[src/rtl/scan_frame_processor_if.sv]
`default_nettype none
// ============================================================================
// Module   : scan_frame_processor_if
// Purpose  : Byte-stream input and result bus of the scan frame processor.
// Revision : 1.0
// ============================================================================
interface scan_frame_processor_if #(
    parameter int MAX_SAMPLES = 16
);
    logic [7:0]             datain;
    logic                   flashin;
    logic [15:0]            lowest;
    logic [15:0]            highest;
    logic [15:0]            lowest_dist;
    logic [15:0]            highest_dist;
    logic [7:0]             lowest_idx;
    logic [7:0]             highest_idx;
    logic [MAX_SAMPLES-1:0] hitvector;
    logic                   flashout;
    logic                   busy;
    logic                   err;
    logic                   overrun;

    modport master (
        output datain, flashin,
        input  lowest, highest, lowest_dist, highest_dist, lowest_idx, highest_idx,
        input  hitvector, flashout, busy, err, overrun
    );

    modport slave (
        input  datain, flashin,
        output lowest, highest, lowest_dist, highest_dist, lowest_idx, highest_idx,
        output hitvector, flashout, busy, err, overrun
    );
endinterface
`default_nettype wire

[src/rtl/scan_frame_processor.sv]
`default_nettype none
// ============================================================================
// Module   : scan_frame_processor
// Purpose  : Parses scan frames, finds min/max samples and interpolates angles.
// Revision : 1.0
// ============================================================================
module scan_frame_processor #(
    parameter int          MAX_SAMPLES = 16,
    parameter logic [15:0] HIT_THRESH  = 16'h0200
) (
    input  wire logic             clock,
    input  wire logic             reset,
    scan_frame_processor_if.slave bus
);
    typedef enum logic [2:0] {
        IDLE  = 3'd0,
        HDR   = 3'd1,
        SAMP  = 3'd2,
        ANG   = 3'd3,
        DONE  = 3'd4,
        DRAIN = 3'd5
    } state_t;

    localparam logic [7:0] C_MAX_SAMPLES = 8'(MAX_SAMPLES);

    state_t                 r_state, w_state_nxt;
    logic [7:0]             r_len, r_lo_byte, r_idx;
    logic [1:0]             r_hcnt;
    logic                   r_phase;
    logic [15:0]            r_fsa, r_lsa, r_min, r_max;
    logic [7:0]             r_min_idx, r_max_idx;
    logic [MAX_SAMPLES-1:0] r_hits;
    logic [8:0]             r_drain_cnt;
    logic                   r_ang_sel, r_div_run;
    logic [3:0]             r_div_cnt;
    logic [7:0]             r_rem;
    logic [15:0]            r_quo, r_ang_lo;
    logic                   r_err, r_overrun;
    logic [15:0]            r_o_lowest, r_o_highest, r_o_lo_dist, r_o_hi_dist;
    logic [7:0]             r_o_lo_idx, r_o_hi_idx;
    logic [MAX_SAMPLES-1:0] r_o_hits;

    logic [15:0] w_sample, w_d, w_quo_nxt, w_angle;
    logic [7:0]  w_k, w_div, w_rem_nxt;
    logic [23:0] w_prod;
    logic [8:0]  w_rem_shift;
    logic        w_qbit, w_div_last;

    assign w_sample    = {bus.datain, r_lo_byte};
    assign w_d         = r_lsa - r_fsa;
    assign w_k         = r_ang_sel ? r_max_idx : r_min_idx;
    assign w_prod      = 24'(w_d) * 24'(w_k);
    assign w_div       = r_len - 8'd1;
    // Quotient never exceeds D, so the top product byte is already below the
    // divisor and only 16 restoring steps are needed.
    assign w_rem_shift = {r_rem, r_quo[15]};
    assign w_qbit      = (w_rem_shift >= {1'b0, w_div});
    assign w_rem_nxt   = w_qbit ? 8'(w_rem_shift - {1'b0, w_div}) : w_rem_shift[7:0];
    assign w_quo_nxt   = {r_quo[14:0], w_qbit};
    assign w_angle     = r_fsa + ((r_len == 8'd1) ? 16'd0 : w_quo_nxt);
    assign w_div_last  = (r_state == ANG) && r_div_run && (r_div_cnt == 4'd15);

    always_ff @(posedge clock or posedge reset) begin
        if (reset) r_state <= IDLE;
        else       r_state <= w_state_nxt;
    end

    always_comb begin
        w_state_nxt = r_state;
        unique case (r_state)
            IDLE:  if (bus.flashin) w_state_nxt = HDR;
            HDR:   if (bus.flashin && r_hcnt == 2'd3) begin
                       if (r_len == 8'd0)               w_state_nxt = IDLE;
                       else if (r_len > C_MAX_SAMPLES)  w_state_nxt = DRAIN;
                       else                             w_state_nxt = SAMP;
                   end
            SAMP:  if (bus.flashin && r_phase && r_idx == r_len - 8'd1) w_state_nxt = ANG;
            ANG:   if (w_div_last && r_ang_sel) w_state_nxt = DONE;
            DONE:  w_state_nxt = IDLE;
            DRAIN: if (bus.flashin && r_drain_cnt == 9'd1) w_state_nxt = IDLE;
            default: w_state_nxt = IDLE;
        endcase
    end

    always_ff @(posedge clock or posedge reset) begin
        if (reset) begin
            r_len       <= '0;  r_lo_byte   <= '0;  r_idx       <= '0;
            r_hcnt      <= '0;  r_phase     <= 1'b0;
            r_fsa       <= '0;  r_lsa       <= '0;  r_min       <= '0;  r_max <= '0;
            r_min_idx   <= '0;  r_max_idx   <= '0;  r_hits      <= '0;
            r_drain_cnt <= '0;  r_ang_sel   <= 1'b0; r_div_run  <= 1'b0;
            r_div_cnt   <= '0;  r_rem       <= '0;  r_quo       <= '0;  r_ang_lo <= '0;
            r_err       <= 1'b0; r_overrun  <= 1'b0;
            r_o_lowest  <= '0;  r_o_highest <= '0;  r_o_lo_dist <= '0;  r_o_hi_dist <= '0;
            r_o_lo_idx  <= '0;  r_o_hi_idx  <= '0;  r_o_hits    <= '0;
        end else begin
            r_err     <= 1'b0;
            r_overrun <= (r_state == ANG || r_state == DONE) && bus.flashin && !r_overrun;
            case (r_state)
                IDLE: if (bus.flashin) begin
                    r_len  <= bus.datain;
                    r_hcnt <= 2'd0;
                end
                HDR: if (bus.flashin) begin
                    r_hcnt <= r_hcnt + 2'd1;
                    case (r_hcnt)
                        2'd0:    r_fsa[7:0]  <= bus.datain;
                        2'd1:    r_fsa[15:8] <= bus.datain;
                        2'd2:    r_lsa[7:0]  <= bus.datain;
                        default: r_lsa[15:8] <= bus.datain;
                    endcase
                    if (r_hcnt == 2'd3) begin
                        r_idx       <= '0;
                        r_phase     <= 1'b0;
                        r_hits      <= '0;
                        r_drain_cnt <= {r_len, 1'b0};
                        r_ang_sel   <= 1'b0;
                        r_div_run   <= 1'b0;
                        if (r_len == 8'd0) r_err <= 1'b1;
                    end
                end
                SAMP: if (bus.flashin) begin
                    if (!r_phase) begin
                        r_lo_byte <= bus.datain;
                        r_phase   <= 1'b1;
                    end else begin
                        r_phase <= 1'b0;
                        r_idx   <= r_idx + 8'd1;
                        // Strict compares keep the earliest index on ties.
                        if (r_idx == 8'd0 || w_sample < r_min) begin
                            r_min     <= w_sample;
                            r_min_idx <= r_idx;
                        end
                        if (r_idx == 8'd0 || w_sample > r_max) begin
                            r_max     <= w_sample;
                            r_max_idx <= r_idx;
                        end
                        for (int i = 0; i < MAX_SAMPLES; i++)
                            if (r_idx == 8'(i)) r_hits[i] <= (w_sample < HIT_THRESH);
                    end
                end
                ANG: begin
                    if (!r_div_run) begin
                        r_rem     <= w_prod[23:16];
                        r_quo     <= w_prod[15:0];
                        r_div_cnt <= '0;
                        r_div_run <= 1'b1;
                    end else begin
                        r_rem     <= w_rem_nxt;
                        r_quo     <= w_quo_nxt;
                        r_div_cnt <= r_div_cnt + 4'd1;
                        if (w_div_last) begin
                            r_div_run <= 1'b0;
                            if (!r_ang_sel) begin
                                r_ang_lo  <= w_angle;
                                r_ang_sel <= 1'b1;
                            end else begin
                                r_o_lowest  <= r_ang_lo;
                                r_o_highest <= w_angle;
                                r_o_lo_dist <= r_min;
                                r_o_hi_dist <= r_max;
                                r_o_lo_idx  <= r_min_idx;
                                r_o_hi_idx  <= r_max_idx;
                                r_o_hits    <= r_hits;
                            end
                        end
                    end
                end
                DRAIN: if (bus.flashin) begin
                    r_drain_cnt <= r_drain_cnt - 9'd1;
                    if (r_drain_cnt == 9'd1) r_err <= 1'b1;
                end
                default: ;
            endcase
        end
    end

    assign bus.lowest       = r_o_lowest;
    assign bus.highest      = r_o_highest;
    assign bus.lowest_dist  = r_o_lo_dist;
    assign bus.highest_dist = r_o_hi_dist;
    assign bus.lowest_idx   = r_o_lo_idx;
    assign bus.highest_idx  = r_o_hi_idx;
    assign bus.hitvector    = r_o_hits;
    assign bus.flashout     = (r_state == DONE);
    assign bus.busy         = (r_state != IDLE);
    assign bus.err          = r_err;
    assign bus.overrun      = r_overrun;
endmodule
`default_nettype wire
[src/flat_wrapper.sv]
// flat-port wrapper written by rule: the top's interface ports become plain ports
module scan_frame_processor_flat 
#(
    parameter int          MAX_SAMPLES = 16,
    parameter logic [15:0] HIT_THRESH  = 16'h0200
)
  (clock, reset, bus_datain, bus_flashin, bus_lowest, bus_highest, bus_lowest_dist, bus_highest_dist, bus_lowest_idx, bus_highest_idx, bus_hitvector, bus_flashout, bus_busy, bus_err, bus_overrun);
  scan_frame_processor_if #(.MAX_SAMPLES(MAX_SAMPLES)) bus_i ();
  input  wire logic clock;
  input  wire logic reset;
  input wire logic [$bits(bus_i.datain)-1:0] bus_datain;
  input wire logic [$bits(bus_i.flashin)-1:0] bus_flashin;
  output wire logic [$bits(bus_i.lowest)-1:0] bus_lowest;
  output wire logic [$bits(bus_i.highest)-1:0] bus_highest;
  output wire logic [$bits(bus_i.lowest_dist)-1:0] bus_lowest_dist;
  output wire logic [$bits(bus_i.highest_dist)-1:0] bus_highest_dist;
  output wire logic [$bits(bus_i.lowest_idx)-1:0] bus_lowest_idx;
  output wire logic [$bits(bus_i.highest_idx)-1:0] bus_highest_idx;
  output wire logic [$bits(bus_i.hitvector)-1:0] bus_hitvector;
  output wire logic [$bits(bus_i.flashout)-1:0] bus_flashout;
  output wire logic [$bits(bus_i.busy)-1:0] bus_busy;
  output wire logic [$bits(bus_i.err)-1:0] bus_err;
  output wire logic [$bits(bus_i.overrun)-1:0] bus_overrun;
  assign bus_i.datain = bus_datain;
  assign bus_i.flashin = bus_flashin;
  assign bus_lowest = bus_i.lowest;
  assign bus_highest = bus_i.highest;
  assign bus_lowest_dist = bus_i.lowest_dist;
  assign bus_highest_dist = bus_i.highest_dist;
  assign bus_lowest_idx = bus_i.lowest_idx;
  assign bus_highest_idx = bus_i.highest_idx;
  assign bus_hitvector = bus_i.hitvector;
  assign bus_flashout = bus_i.flashout;
  assign bus_busy = bus_i.busy;
  assign bus_err = bus_i.err;
  assign bus_overrun = bus_i.overrun;
  scan_frame_processor #(.MAX_SAMPLES(MAX_SAMPLES), .HIT_THRESH(HIT_THRESH)) u_core (.clock(clock), .reset(reset), .bus(bus_i));
endmodule
[config.mk]
export PLATFORM = ihp-sg13g2
export DESIGN_NAME = scan_frame_processor_flat
export DESIGN_NICKNAME = d
export VERILOG_FILES = /design/src/rtl/scan_frame_processor_if.sv /design/src/rtl/scan_frame_processor.sv /design/src/flat_wrapper.sv
export SDC_FILE = /design/constraint.sdc
export NUM_CORES = 1
export LEC_CHECK = 0
export BUFFER_PORTS_ARGS = -buffer_cell sg13g2_buf_1
export CORE_MARGIN = 24
export CORE_UTILIZATION = 55
export CTS_CLUSTER_DIAMETER = 60
export DETAILED_ROUTE_END_ITERATION = 8
export GPL_TIMING_DRIVEN = 0
export HOLD_SLACK_MARGIN = 0.02
export PLACE_DENSITY_LB_ADDON = 0.12
export SYNTH_ARGS = -nofsm -noshare
export SYNTH_HDL_FRONTEND = slang
export SYNTH_SLANG_ARGS = --single-unit
[constraint.sdc]
create_clock -name clock -period 9.8 [get_ports clock]
set_input_delay 0.49 -clock clock [delete_from_list [all_inputs] [get_ports clock]]
set_output_delay 0.49 -clock clock [all_outputs]
set_load 0.01 [all_outputs]
==> summary by stage, run 1 <==
Worst setup path
The kind of start point of the critical path is a register. The data required time at the worst endpoint is 10.00 ns. The standard cell with the maximum stage delay on the critical path is a221oi_1.

At the worst endpoint, the arrival time is 5.90 ns. The largest stage delay on the critical path is 0.32 ns. The category of the most critical setup path is register to register. The highest fanout seen on the critical path is 8. STA classifies the critical path endpoint as a register.

GRT
The total overflow reported by the global router is 0. The via count of the first global-routing pass came to 21.22k. Entering global routing, the biggest net connects 9 pins. The global-route wire length before repair is 151500 um. The all-layer global routing usage is 12.54%. The initial antenna violation count was 0.

Floorplan
The die area is 0.1019 mm2. The initial utilization of the core area, before any placement, comes to 55.67%. The die is 319.2 um tall. The total core area is 0.07266 mm2.

The width of the chip is 319.2 um. During tapcell insertion the tool placed 0 well taps. In this run the count of I/O pins placed on the die edge is 111. The floorplan has 71 rows.

Routing
The final wirelength is 100100 um. The detail route stage leaves a number of antenna-violating nets equal to 0. The number of detailed-route iterations in the first pass is 5.

In the detailed route, the total length drawn on Metal3 is 48180 um. The per-cell via count in the routed design is 6.658. After detailed routing, the Metal4 layer carries 5366 um of wire. The iteration-0 DRC count of the detailed router is 1737.

The via count is 21.55k. After detailed routing, the number of remaining DRC violations is 0. For this block, wires on Metal2 add up to 46250 um. After detailed routing, the average wire length per cell comes to 30.92 um.

Place
The quantity of I/O buffers inserted on ports is 102. In this run, placement finished with an instance count of 3181. The placed wire-length estimate is 81720 um. The routability-driven placement congestion ratio is 0.5429.

Power and ir drop
The reported leakage power is 1.994 uW. The switching power is 1665 uW. The proportion of power drawn by combinational gates is 42.4%. Across the VDD grid, the largest voltage drop is 3436 uV. Of the total power, the share spent switching nets is 34.51%. The internal power of the cells totals 3158 uW.

Of the total power, the clock network draws 21.0%. The power per standard cell area is 108.4 mW/mm2. The share of total power dissipated in sequential elements is 36.7%.

Clock tree
Once the clock tree was built, the resizer swapped 0 gates to a different size. In this run the post-CTS setup repair buffer count came out at 0. In this run the deepest clock path goes through 3 buffers. Buffers inserted during clock tree synthesis total 45. In this run the number of H-tree levels came out at 3. TritonCTS built the clock tree. The cell at the root of the clock tree is buf_8.

The post-cts hold buffer count is 0. The later pin in the worst-skew pair is clocked with a latency of 0.32 ns. Clock-pin slew was measured on the worst setup and hold paths at 0.03 ns.

The clock net sink count is 279.

Finish
At the end of the flow, the number of nets in the layout was 3239. The fraction of layout instances using a drive strength above 1 is 6.459%. The signed area change from the synthesized netlist to the final layout is 10.09%.

The antenna diode instance count is 0. The final-layout fill cell count is 3932. The finished layout holds 3236 standard cells, fillers aside.

Timing
The worst path in the final design needs a cycle of 5.703 ns, including I/O delays and setup. The count of final setup violators is 0. The total count of hold-check failures in the final report is 0. The final max-slew violation count is 0. Timing would allow up to 0.1754 GHz. The maximum clock skew at final layout is 0.01306 ns. Setup repair after global routing left no endpoint under its margin. The portion of the clock cycle consumed by the worst path in the final layout is 58.19%. On the final layout, the worst hold slack is 0.2602 ns. The max-fanout violation count is 0. The sum of negative setup slack is 0 ns. Measured against its own limit, the worst slew margin works out to 82.38%.

For the pin with the worst max-slew slack, the measured transition is 0.4419 ns.

Logic synthesis
The Yosys warning count is 1. Sequential cells were found to cover 33.79% of the synthesized design area. In this run the cell area of the synthesized design comes to 0.04045 mm2. After synthesis the netlist holds a flip-flop and latch count of 279.

In this run, distinct cell masters in the synthesized netlist total 40. The top cell type by total area after synthesis is dfrbpq_1. The most numerous cell in the Yosys netlist is nand2_1. By count the netlist is led by nand2_1, o21ai_1, dfrbpq_1. Yosys attributes the largest share of cell area to dfrbpq_1, mux2_1, xnor2_1. The dominant synthesized flop cell is dfrbpq_1.

Each instance of the synthesized netlist takes up on average 13.93 um2. The gate count of the mapped netlist is 2903. The share of synthesized area in the top cell type comes to 33.79%.

Synthesis produced a netlist with a net count of 2914.

Flow run
The total of max-cap violations is 0.

Hold path
The class of the worst hold path is register to register.

Outcome
The flow ran to the end, and the final reports show no timing, DRC or antenna violations.
==> placed cells by master, fill, tap and decap left out, drive strengths merged <==
master  instances
a21o           75
a21oi         207
a221oi         47
a22oi          50
and2           52
and3           17
and4           14
buf           683
dfrbpq        279
inv            89
mux2          194
nand2         304
nand2b         75
nand3         114
nand3b          8
nand4          34
nor2          246
nor2b          52
nor3           78
nor4           21
o21ai         287
or2            37
or3            21
or4             5
xnor2         186
xor2           61
==> worst max-delay path: cells and delay by family, from the launching register on <==
family          cells  cell delay [ns]
compound gates      6             1.36
xor+xnor            3             0.64
buf+inv             9             1.53
flops               1             0.17
mux                 1             0.19
simple gates       13             1.68
==> area by class of cell <==
type                       instances  area, um2  area share (%)
clock buffer                      49       2027           4.551
multi-input combinational       2185      23140           51.96
sequential                       279      13670           30.69
buffer                           356       3188           7.159
timing repair buffer             278       2018           4.531
clock inverter                     6      38.10         0.08556
inverter                          83      455.4           1.023
==> sequential cells by signal, indices dropped and copies added, names as in the netlist, 9 cells and up <==
signal	count
u_core.bus.highest	16
u_core.bus.highest_dist	16
u_core.bus.hitvector	16
u_core.bus.lowest	16
u_core.bus.lowest_dist	16
u_core.r_ang_lo	16
u_core.r_drain_cnt	9
u_core.r_fsa	16
u_core.r_hits	16
u_core.r_lsa	16
u_core.r_max	16
u_core.r_min	16
u_core.r_quo	16
==> final timing paths <==
| check | endpoint | cells after the start | start | slack [ns] |
|---|---|---|---|---|
| hold reg to reg | u_core.bus.overrun$_DFF_PP0_ | 1 | u_core.bus.overrun$_DFF_PP0_ | 0.26 |
| setup reg to reg | u_core.r_rem[5]$_DFFE_PP0P_ | 32 | u_core.r_ang_sel$_DFFE_PP0P_ | 4.10 |
| setup / recovery | u_core.r_rem[5]$_DFFE_PP0P_ | 32 | u_core.r_ang_sel$_DFFE_PP0P_ | 4.10 |
| hold / removal | u_core.bus.overrun$_DFF_PP0_ | 1 | u_core.bus.overrun$_DFF_PP0_ | 0.26 |
| min in group asynchronous | u_core.r_min[0]$_DFFE_PP0P_ | 4 | reset | 0.79 |
| max in group asynchronous | u_core.r_hits[4]$_DFFE_PP0P_ | 7 | reset | 8.35 |
==> logic make-up after synthesis <==
group                  count (synthesis)  share of synthesized area (%)
flip-flops                           279                          33.79
multiplexers                         194                          8.707
XOR/XNOR                             247                          8.864
AND/OR/NAND/NOR                     1078                          22.99
buffers and inverters                439                          9.008
AO/OA/AOI/OAI                        666                          16.64
==> power groups by stage <==
stage	clock [uW]	sequential (uW)	combinational, uW
floorplan	0	1790	1440
global placement	0	1810	1850
detailed placement	0	1780	1980
CTS	1010	1770	1990
global route	1050	1780	2220
finish	1010	1770	2040
==> layer usage <==
metal,part of all wire [%],up-vias,global-route usage [%]
Metal2,46,9976,28.19
Metal1,-,10690,-
Metal3,48,850,21.82
Metal4,5.4,26,0.7343
Metal5,0.28,-,0.04014
==> stage by stage <==
step	power, uW	utilization, %	setup slack [ns]	instance area (um2)
floorplan	3233	-	4.393	40450
global placement	3663	56.69	2.580	41190
detailed placement	3765	58.45	4.226	42470
CTS	4772	61.29	4.194	44530
global route	5046	61.29	3.646	44530
finish	4825	61.29	4.097	44530
Note: power is estimated with default switching activity, not from simulation.
==> run 2, diff against run 1 <==
==> constraint.sdc (replaced) <==
create_clock -name clock -period 4.8 [get_ports clock]
set_input_delay 0.24 -clock clock [delete_from_list [all_inputs] [get_ports clock]]
set_output_delay 0.24 -clock clock [all_outputs]
set_load 0.01 [all_outputs]
==> run 2 against run 1 <==
Against the previous run:
- cell count is 3.9% higher
- non-clock buffer count is 125 higher
- clock power increased by 100%
- setup slack lost 3.8 ns
- final area is 3.4% higher
- register-to-register slack got worse by 3.8 ns
- sequential share of layout area fell by 1.0 points
- fmax is 25% higher
- total power rose by 110%
- combinational power up 130%
- die area stayed put
- sequential cell count unchanged
==> summary by stage, run 2 (synthesis gave the netlist of run 1 again) <==
Clock tree
The total CTS buffers is 45 (unchanged). TritonCTS built the clock tree. The clock tree buffer depth is 3 (unchanged). The clock-pin slew of the registers on the worst-case setup and hold paths is 0.03 ns (about the same). The cell at the root of the clock tree is buf_8.

The total number of H-tree levels is 3 (unchanged). The clock net sink count was 279 (unchanged). The clock latency of the later-clocked register in the worst-skew pair is 0.32 ns (about the same).

Routing
The number of nets with antenna violations after routing is 0 (unchanged). The per-cell via count in the routed design came to 6.645 (-0.20%). The number of detailed-route iterations in the first pass was 5 (unchanged). The via count is 22.33k (+3.7%). The iteration-0 DRC count of the detailed router is 1624 (-6.5%). The DRC violations left is 0 (unchanged).

The final wirelength came to 102800 um (+2.7%). The average wire length per cell after detail routing is 30.58 um (-1.1%).

Floorplan
The total core area is 0.07266 mm2 (unchanged). The top-level I/O count is 111 (unchanged). The effective utilization at floorplan is 55.67% (unchanged). The vertical extent of the die was 319.2 um (unchanged).

The number of well taps is 0 (unchanged). The width of the chip is 319.2 um (unchanged). The number of rows created at floorplan came to 71 (unchanged). The die area was 0.1019 mm2 (unchanged).

Timing
The shortest period the worst path allows is 4.550 ns (-1.153 ns). The worst-margin pin slew was 0.4763 ns (+0.03441 ns). The count of final setup violators is 0 (unchanged). The headroom to the max-slew limit was 81.00% (-1.4 points). Setup repair after global routing could not meet its margin everywhere. The post-route worst hold slack was 0.1736 ns (-0.08659 ns).

The max-fanout violation count is 0 (unchanged). The portion of the clock cycle consumed by the worst path in the final layout is 94.79% (+37 points). The top achievable clock speed was 0.2198 GHz (+25%). The sum of negative setup slack is 0 ns (unchanged). The final max-slew violation count was 0 (unchanged).

The total count of hold-check failures in the final report was 0 (unchanged). The maximum clock skew at final layout is 0.01700 ns (+0.003937 ns).

Finish
The antenna diode instance count came to 0 (unchanged). The net count of the finished layout was 3364 (+3.9%). The final-layout fill cell count was 3827 (-2.7%).

Leaving out fill and tap cells, the most frequent cell in the layout is buf_1. From synthesis to final layout, the design area changed by 13.85%. In the layout the commonest cells are buf_1, nand2_1, o21ai_1.

The fraction of layout instances using a drive strength above 1 is 8.985% (+2.5 points).

Hold path
The startpoint identified for the worst hold timing path is bus_datain[3]. The number of stages on the worst hold path is 2 (+1). The path class of the tightest hold or removal check is input port to register. The worst min-delay path endpoint is u_core.r_lsa[3]$_DFFE_PP0P_.

Worst setup path
The arrival time at the worst endpoint is 4.75 ns (-1.15 ns). The element type at the critical path end is a register. The worst setup path is of the register to register kind.

The highest fanout seen on the critical path is 8 (unchanged). The worst setup path is launched from a register. The library cell appearing most often on the critical path is buf_1. The number of buffers and inverters on the critical path came to 11 (+2). The largest stage delay on the critical path is 0.26 ns (-0.06 ns).

The reg2reg setup slack is 0.25 ns (-3.85 ns). The data required time at the worst endpoint is 5.00 ns (-5.00 ns). On the critical path, the stage with the largest delay is an instance of mux2_2.

The family with the most delay on the worst path is simple AND/OR/NAND/NOR gates. The number of cells traversed by the worst register-to-register path is 34 (+6.3%). The worst flop-to-flop path startpoint is u_core.r_fsa[2]$_DFFE_PP0P_. In this run the critical register-to-register path is captured at u_core.r_rem[5]$_DFFE_PP0P_.

Flow run
The total of max-cap violations came to 0 (unchanged).

GRT
The total overflow reported by the global router is 0 (unchanged). The pin count of the biggest net entering global routing is 9 (unchanged). The initial antenna violation count is 0 (unchanged). The global-route wire length before repair came to 154100 um (+1.7%). The all-layer global routing usage came to 12.72% (+0.18 points). The via count of the first global-routing pass came to 21.42k (+0.95%).

Power and ir drop
The power per standard cell area is 223.9 mW/mm2 (+110%). The reported leakage power came to 1.930 uW (-3.2%). The total power after layout is 10310 uW (+110%). The worst-case vdd ir drop is 10210 uV (+200%).

Place
The placed wire-length estimate is 81460 um (-0.33%). The quantity of I/O buffers inserted on ports is 102 (unchanged). The routability-driven placement congestion ratio is 0.5415 (-0.26%).

Outcome
The run finished with clean final reports.
==> run 2: changes by cell type in the layout (fill, tap and decap cells not counted), moves of 4 or more <==
cell,delta
nor2b_1,-4
nand2_2,+8
buf_2,+21
buf_4,+6
a21oi_2,+13
buf_1,+83
nor2_2,+6
nor2_1,-6
a21oi_1,-13
nor2b_2,+4
buf_8,+13
nor3_2,+8
nor3_1,-8
nand2_1,-8
==> run 2: metal layers <==
metal | track usage, % | wire length [um]
Metal5 | 0 | 132
Metal4 | 0.7468 | 6357
Metal3 | 21.79 | 48590
Metal2 | 29.06 | 47700
==> run 2: worst register-to-register path: cells and delay by family, from the launching register on <==
| kind | cells | stage delay (ns) |
|---|---|---|
| simple gates | 11 | 1.33 |
| buf+inv | 11 | 1.16 |
| compound gates | 6 | 0.64 |
| mux | 2 | 0.46 |
| xor+xnor | 4 | 0.69 |
| flops | 1 | 0.18 |
==> run 2: per-stage QoR <==
step / cell area [um2] / util (%) / setup slack [ns] / cells
detailed placement: 42450 / 58.43 / -0.7721 / 3179
floorplan: 40450 / - / 0.8138 / 2903
global placement: 41190 / 56.69 / -0.01098 / 3005
CTS: 45020 / 61.97 / 0.003952 / 3280
global route: 46050 / 63.38 / -0.02583 / 3361
finish: 46050 / 63.38 / 0.2499 / 3361
==> run 2: power by group <==
| group | total [uW] | switching (uW) | internal, uW |
|---|---|---|---|
| clock network | 2070 | 723 | 1350 |
| logic | 4620 | 2720 | 1900 |
| registers | 3620 | 76.7 | 3540 |
==> run 2: worst max path at each step <==
stage / from / end / slack, ns / depth (start not counted)
floorplan: u_core.r_fsa[0]$_DFFE_PP0P_ / u_core.r_rem[5]$_DFFE_PP0P_ / 0.81 / 31
global placement: u_core.r_ang_sel$_DFFE_PP0P_ / u_core.r_rem[5]$_DFFE_PP0P_ / -0.01 / 29
detailed placement: u_core.r_ang_sel$_DFFE_PP0P_ / u_core.r_rem[5]$_DFFE_PP0P_ / -0.77 / 34
CTS: u_core.r_fsa[0]$_DFFE_PP0P_ / u_core.r_rem[5]$_DFFE_PP0P_ / 0.004 / 38
global route: u_core.r_fsa[2]$_DFFE_PP0P_ / u_core.r_rem[5]$_DFFE_PP0P_ / -0.03 / 32
finish: u_core.r_fsa[2]$_DFFE_PP0P_ / u_core.r_rem[5]$_DFFE_PP0P_ / 0.25 / 34
==> run 2: cell type report <==
class	instances	area [um2]	area share, %
clock inverters	6	38.10	0.08274
repair buffers	422	3498	7.596
multi-input cells	2185	23370	50.76
clock buffers	49	2027	4.401
inverters	83	457.2	0.9929
plain buffers	337	2985	6.481
flip-flops and latches	279	13670	29.69
==> run 2: repair_timing <==
action                     in CTS  in global routing
setup endpoints to repair      11                 10
setup buffers                  46                100
hold endpoints to repair        0                  0
pin swaps                      33                132
resized for setup              42                 93
hold buffers                    0                  0
==> run 3, diff against run 2 <==
--- a/config.mk
+++ b/config.mk
@@ -6,8 +6,10 @@
 export NUM_CORES = 1
 export LEC_CHECK = 0
 export BUFFER_PORTS_ARGS = -buffer_cell sg13g2_buf_1
+export CELL_PAD_IN_SITES_DETAIL_PLACEMENT = 0
+export CELL_PAD_IN_SITES_GLOBAL_PLACEMENT = 1
 export CORE_MARGIN = 24
-export CORE_UTILIZATION = 55
+export CORE_UTILIZATION = 45
 export CTS_CLUSTER_DIAMETER = 60
 export DETAILED_ROUTE_END_ITERATION = 8
 export GPL_TIMING_DRIVEN = 0
==> run 3 against run 2 <==
Against the previous run:
- cell count grew 2.2%
- hold slack gained 0.096 ns
- via count shrank 0.63%
- clock skew shrank 0.0057 ns
- critical path type unchanged
- largest power group unchanged
==> summary by stage, run 3 (synthesis gave the netlist of run 1 again) <==
Finish
The register area is 0.01367 mm2 (unchanged). The net count of the finished layout is 3437 (+2.2%). The antenna diode instance count came to 0 (unchanged). The final-layout fill cell count is 5233 (+37%). The end-of-flow core utilization is 53.05% (-10 points). The footprint of the multi-input gates is 0.02334 mm2 (-0.14%). The number of standard cells in the final layout excluding fillers is 3434 (+2.2%). The fraction of layout instances using a drive strength above 1 is 8.940% (-0.045 points).

The most frequent standard cell in the layout excluding fill and tap cells is buf_1. In the layout the commonest cells are buf_1, nand2_1, o21ai_1. The area growth from synthesis to layout is 15.82%.

Routing
The average wire length per cell after detail routing is 31.72 um (+3.7%). The post-route Metal2 wirelength is 51010 um (+6.9%). The number of nets with antenna violations after routing is 0 (unchanged).

The iteration-0 DRC count of the detailed router is 1481 (-8.8%). The DRC violations left is 0 (unchanged). The via count is 22.19k (-0.63%).

The Metal3 wire length was 53090 um (+9.2%). The per-cell via count in the routed design was 6.463 (-2.7%). The number of detailed-route iterations in the first pass was 5 (unchanged). The final wirelength is 108900 um (+6.0%).

The Metal4 routed wirelength is 4682 um (-26%).

Floorplan
The number of rows created at floorplan is 78 (+9.9%). The width of the chip is 347.8 um (+9.0%). The vertical extent of the die is 347.8 um (+9.0%). The number of well taps came to 0 (unchanged). The effective utilization at floorplan is 45.80% (-9.9 points).

The total core area is 0.08831 mm2 (+22%). The top-level I/O count was 111 (unchanged). The die area is 0.1210 mm2 (+19%).

Timing
The top achievable clock speed is 0.2151 GHz (-2.1%). The max-fanout violation count is 0 (unchanged). Setup repair after global routing could not meet its margin everywhere.

The sum of negative setup slack is 0 ns (unchanged). The headroom to the max-slew limit is 83.02% (+2.0 points). The total count of hold-check failures in the final report is 0 (unchanged).

The setup slack after layout is 0.1501 ns (-0.09983 ns). The worst-margin pin slew came to 0.4257 ns (-0.05067 ns). The final max-slew violation count came to 0 (unchanged). The count of final setup violators was 0 (unchanged). The maximum clock skew at final layout came to 0.01128 ns (-0.005723 ns). The portion of the clock cycle consumed by the worst path in the final layout is 96.87% (+2.1 points).

The shortest period the worst path allows is 4.650 ns (+0.09983 ns).

Clock tree
The total number of H-tree levels is 3 (unchanged). The clock-pin slew of the registers on the worst-case setup and hold paths is 0.03 ns (about the same). The clock net sink count is 279 (unchanged). The cell at the root of the clock tree is buf_16. The clock tree buffer depth was 3 (unchanged). TritonCTS built the clock tree. The total CTS buffers came to 46 (+2.2%).

The clock latency of the later-clocked register in the worst-skew pair is 0.27 ns (-0.05 ns).

Worst setup path
The largest stage delay on the critical path was 0.24 ns (-0.02 ns). The highest fanout seen on the critical path came to 8 (unchanged). The category of the most critical setup path is register to register.

The slowest stage of the critical path belongs to the cell o21ai_1. The arrival time at the worst endpoint is 4.80 ns (+0.05 ns). The worst setup path is captured at a register.

The data required time at the worst endpoint was 4.95 ns (-0.05 ns). Counting stages on the worst path, the most repeated cell is buf_8. The kind of start point of the critical path is a register. The reg2reg setup slack is 0.15 ns (-0.10 ns). The number of cells traversed by the worst register-to-register path was 34 (unchanged). The capture instance of the worst register-to-register path is u_core.r_rem[4]$_DFFE_PP0P_. The worst register-to-register path begins at u_core.r_fsa[0]$_DFFE_PP0P_.

GRT
The total overflow reported by the global router is 0 (unchanged). The initial antenna violation count is 0 (unchanged). The global-route wire length before repair was 161200 um (+4.6%). The all-layer global routing usage was 11.42% (-1.3 points). The pin count of the biggest net entering global routing is 9 (unchanged). The via count of the first global-routing pass is 21.81k (+1.8%).

Hold path
The startpoint identified for the worst hold timing path is u_core.bus.overrun$_DFF_PP0_. The worst min-delay path endpoint is u_core.bus.overrun$_DFF_PP0_. The worst hold path belongs to the class register to register. The number of stages on the worst hold path is 1 (-1).

Place
The pre-CTS setup slack is -0.8663 ns (-0.09419 ns). The routability-driven placement congestion ratio was 0.5265 (-2.8%). The placed wire-length estimate is 86530 um (+6.2%). The quantity of I/O buffers inserted on ports is 102 (unchanged). The cell count after placement came to 3180 (+0.031%).

Power and ir drop
The reported leakage power came to 2.828 uW (+47%). The power per standard cell area is 226.4 mW/mm2 (+1.1%). The worst-case vdd ir drop is 11730 uV (+15%).

Flow run
The total of max-cap violations is 0 (unchanged).

Outcome
The run finished with clean final reports.
[run 3: cell types whose count changed in the layout (fill, tap and decap cells not counted), moves of 4 or more]
cell / delta
buf_8: -8
nor2b_2: -4
nor3_1: +4
buf_16: +10
buf_4: +5
buf_1: +62
buf_2: +5
nor2b_1: +4
nor3_2: -4
[run 3: repair_timing]
item,in CTS,in global routing
pin swaps,41,109
endpoints found under the setup margin,13,16
setup buffers,134,101
hold buffers,0,0
resized for setup,55,83
[run 3: routing by layer]
metal	track usage, %	vias to the layer above	part of all wire, %
Metal4	0.4518	14	4.3
Metal3	20.27	741	49
Metal2	25.41	10350	47
Metal1	-	11090	-
Metal5	0.01685	-	0.14
[run 3: worst max-delay path, delay by kind of cell, from the launching register on]
kind | cells | cell delay, ns
XOR/XNOR | 1 | 0.12
flip-flops | 1 | 0.22
buffers and inverters | 10 | 1.01
AND/OR/NAND/NOR | 9 | 1.15
multiplexers | 3 | 0.49
AO/OA/AOI/OAI | 11 | 1.51
[run 3: how the worst max path moves through the flow]
stage | start | endpoint | slack (ns)
final | u_core.r_fsa[0]$_DFFE_PP0P_ | u_core.r_rem[4]$_DFFE_PP0P_ | 0.15
after global routing | u_core.r_fsa[0]$_DFFE_PP0P_ | u_core.r_rem[5]$_DFFE_PP0P_ | -0.18
after CTS | u_core.r_fsa[0]$_DFFE_PP0P_ | u_core.r_quo[9]$_DFFE_PP0P_ | 0.0002
after detailed placement | u_core.r_ang_sel$_DFFE_PP0P_ | u_core.r_rem[5]$_DFFE_PP0P_ | -0.87
after global placement | u_core.r_ang_sel$_DFFE_PP0P_ | u_core.r_rem[5]$_DFFE_PP0P_ | -0.11
after floorplan | u_core.r_fsa[0]$_DFFE_PP0P_ | u_core.r_rem[5]$_DFFE_PP0P_ | 0.81
[run 3: power by group]
part / switching (uW) / internal, uW / total [uW]
combinational: 2760 / 1920 / 4680
sequential: 76.6 / 3540 / 3620
clock: 769 / 1530 / 2310
[run 3: metrics by stage]
step	total power [uW]	area [um2]	hold WS, ns
global placement	7547	41190	0.2446
global route	11090	46850	0.2403
floorplan	6574	40450	0.2623
detailed placement	7763	42460	0.2520
CTS	10180	45990	0.2505
finish	10610	46850	0.2696
[run 3: area by class of cell]
cell class              instances  share of cell area (%)
plain buffers                 340                   6.476
clock buffers                  51                   4.892
clock inverters                 5                 0.07359
inverters                      83                  0.9760
multi-input cells            2185                   49.83
flip-flops and latches        279                   29.18
repair buffers                491                   8.575
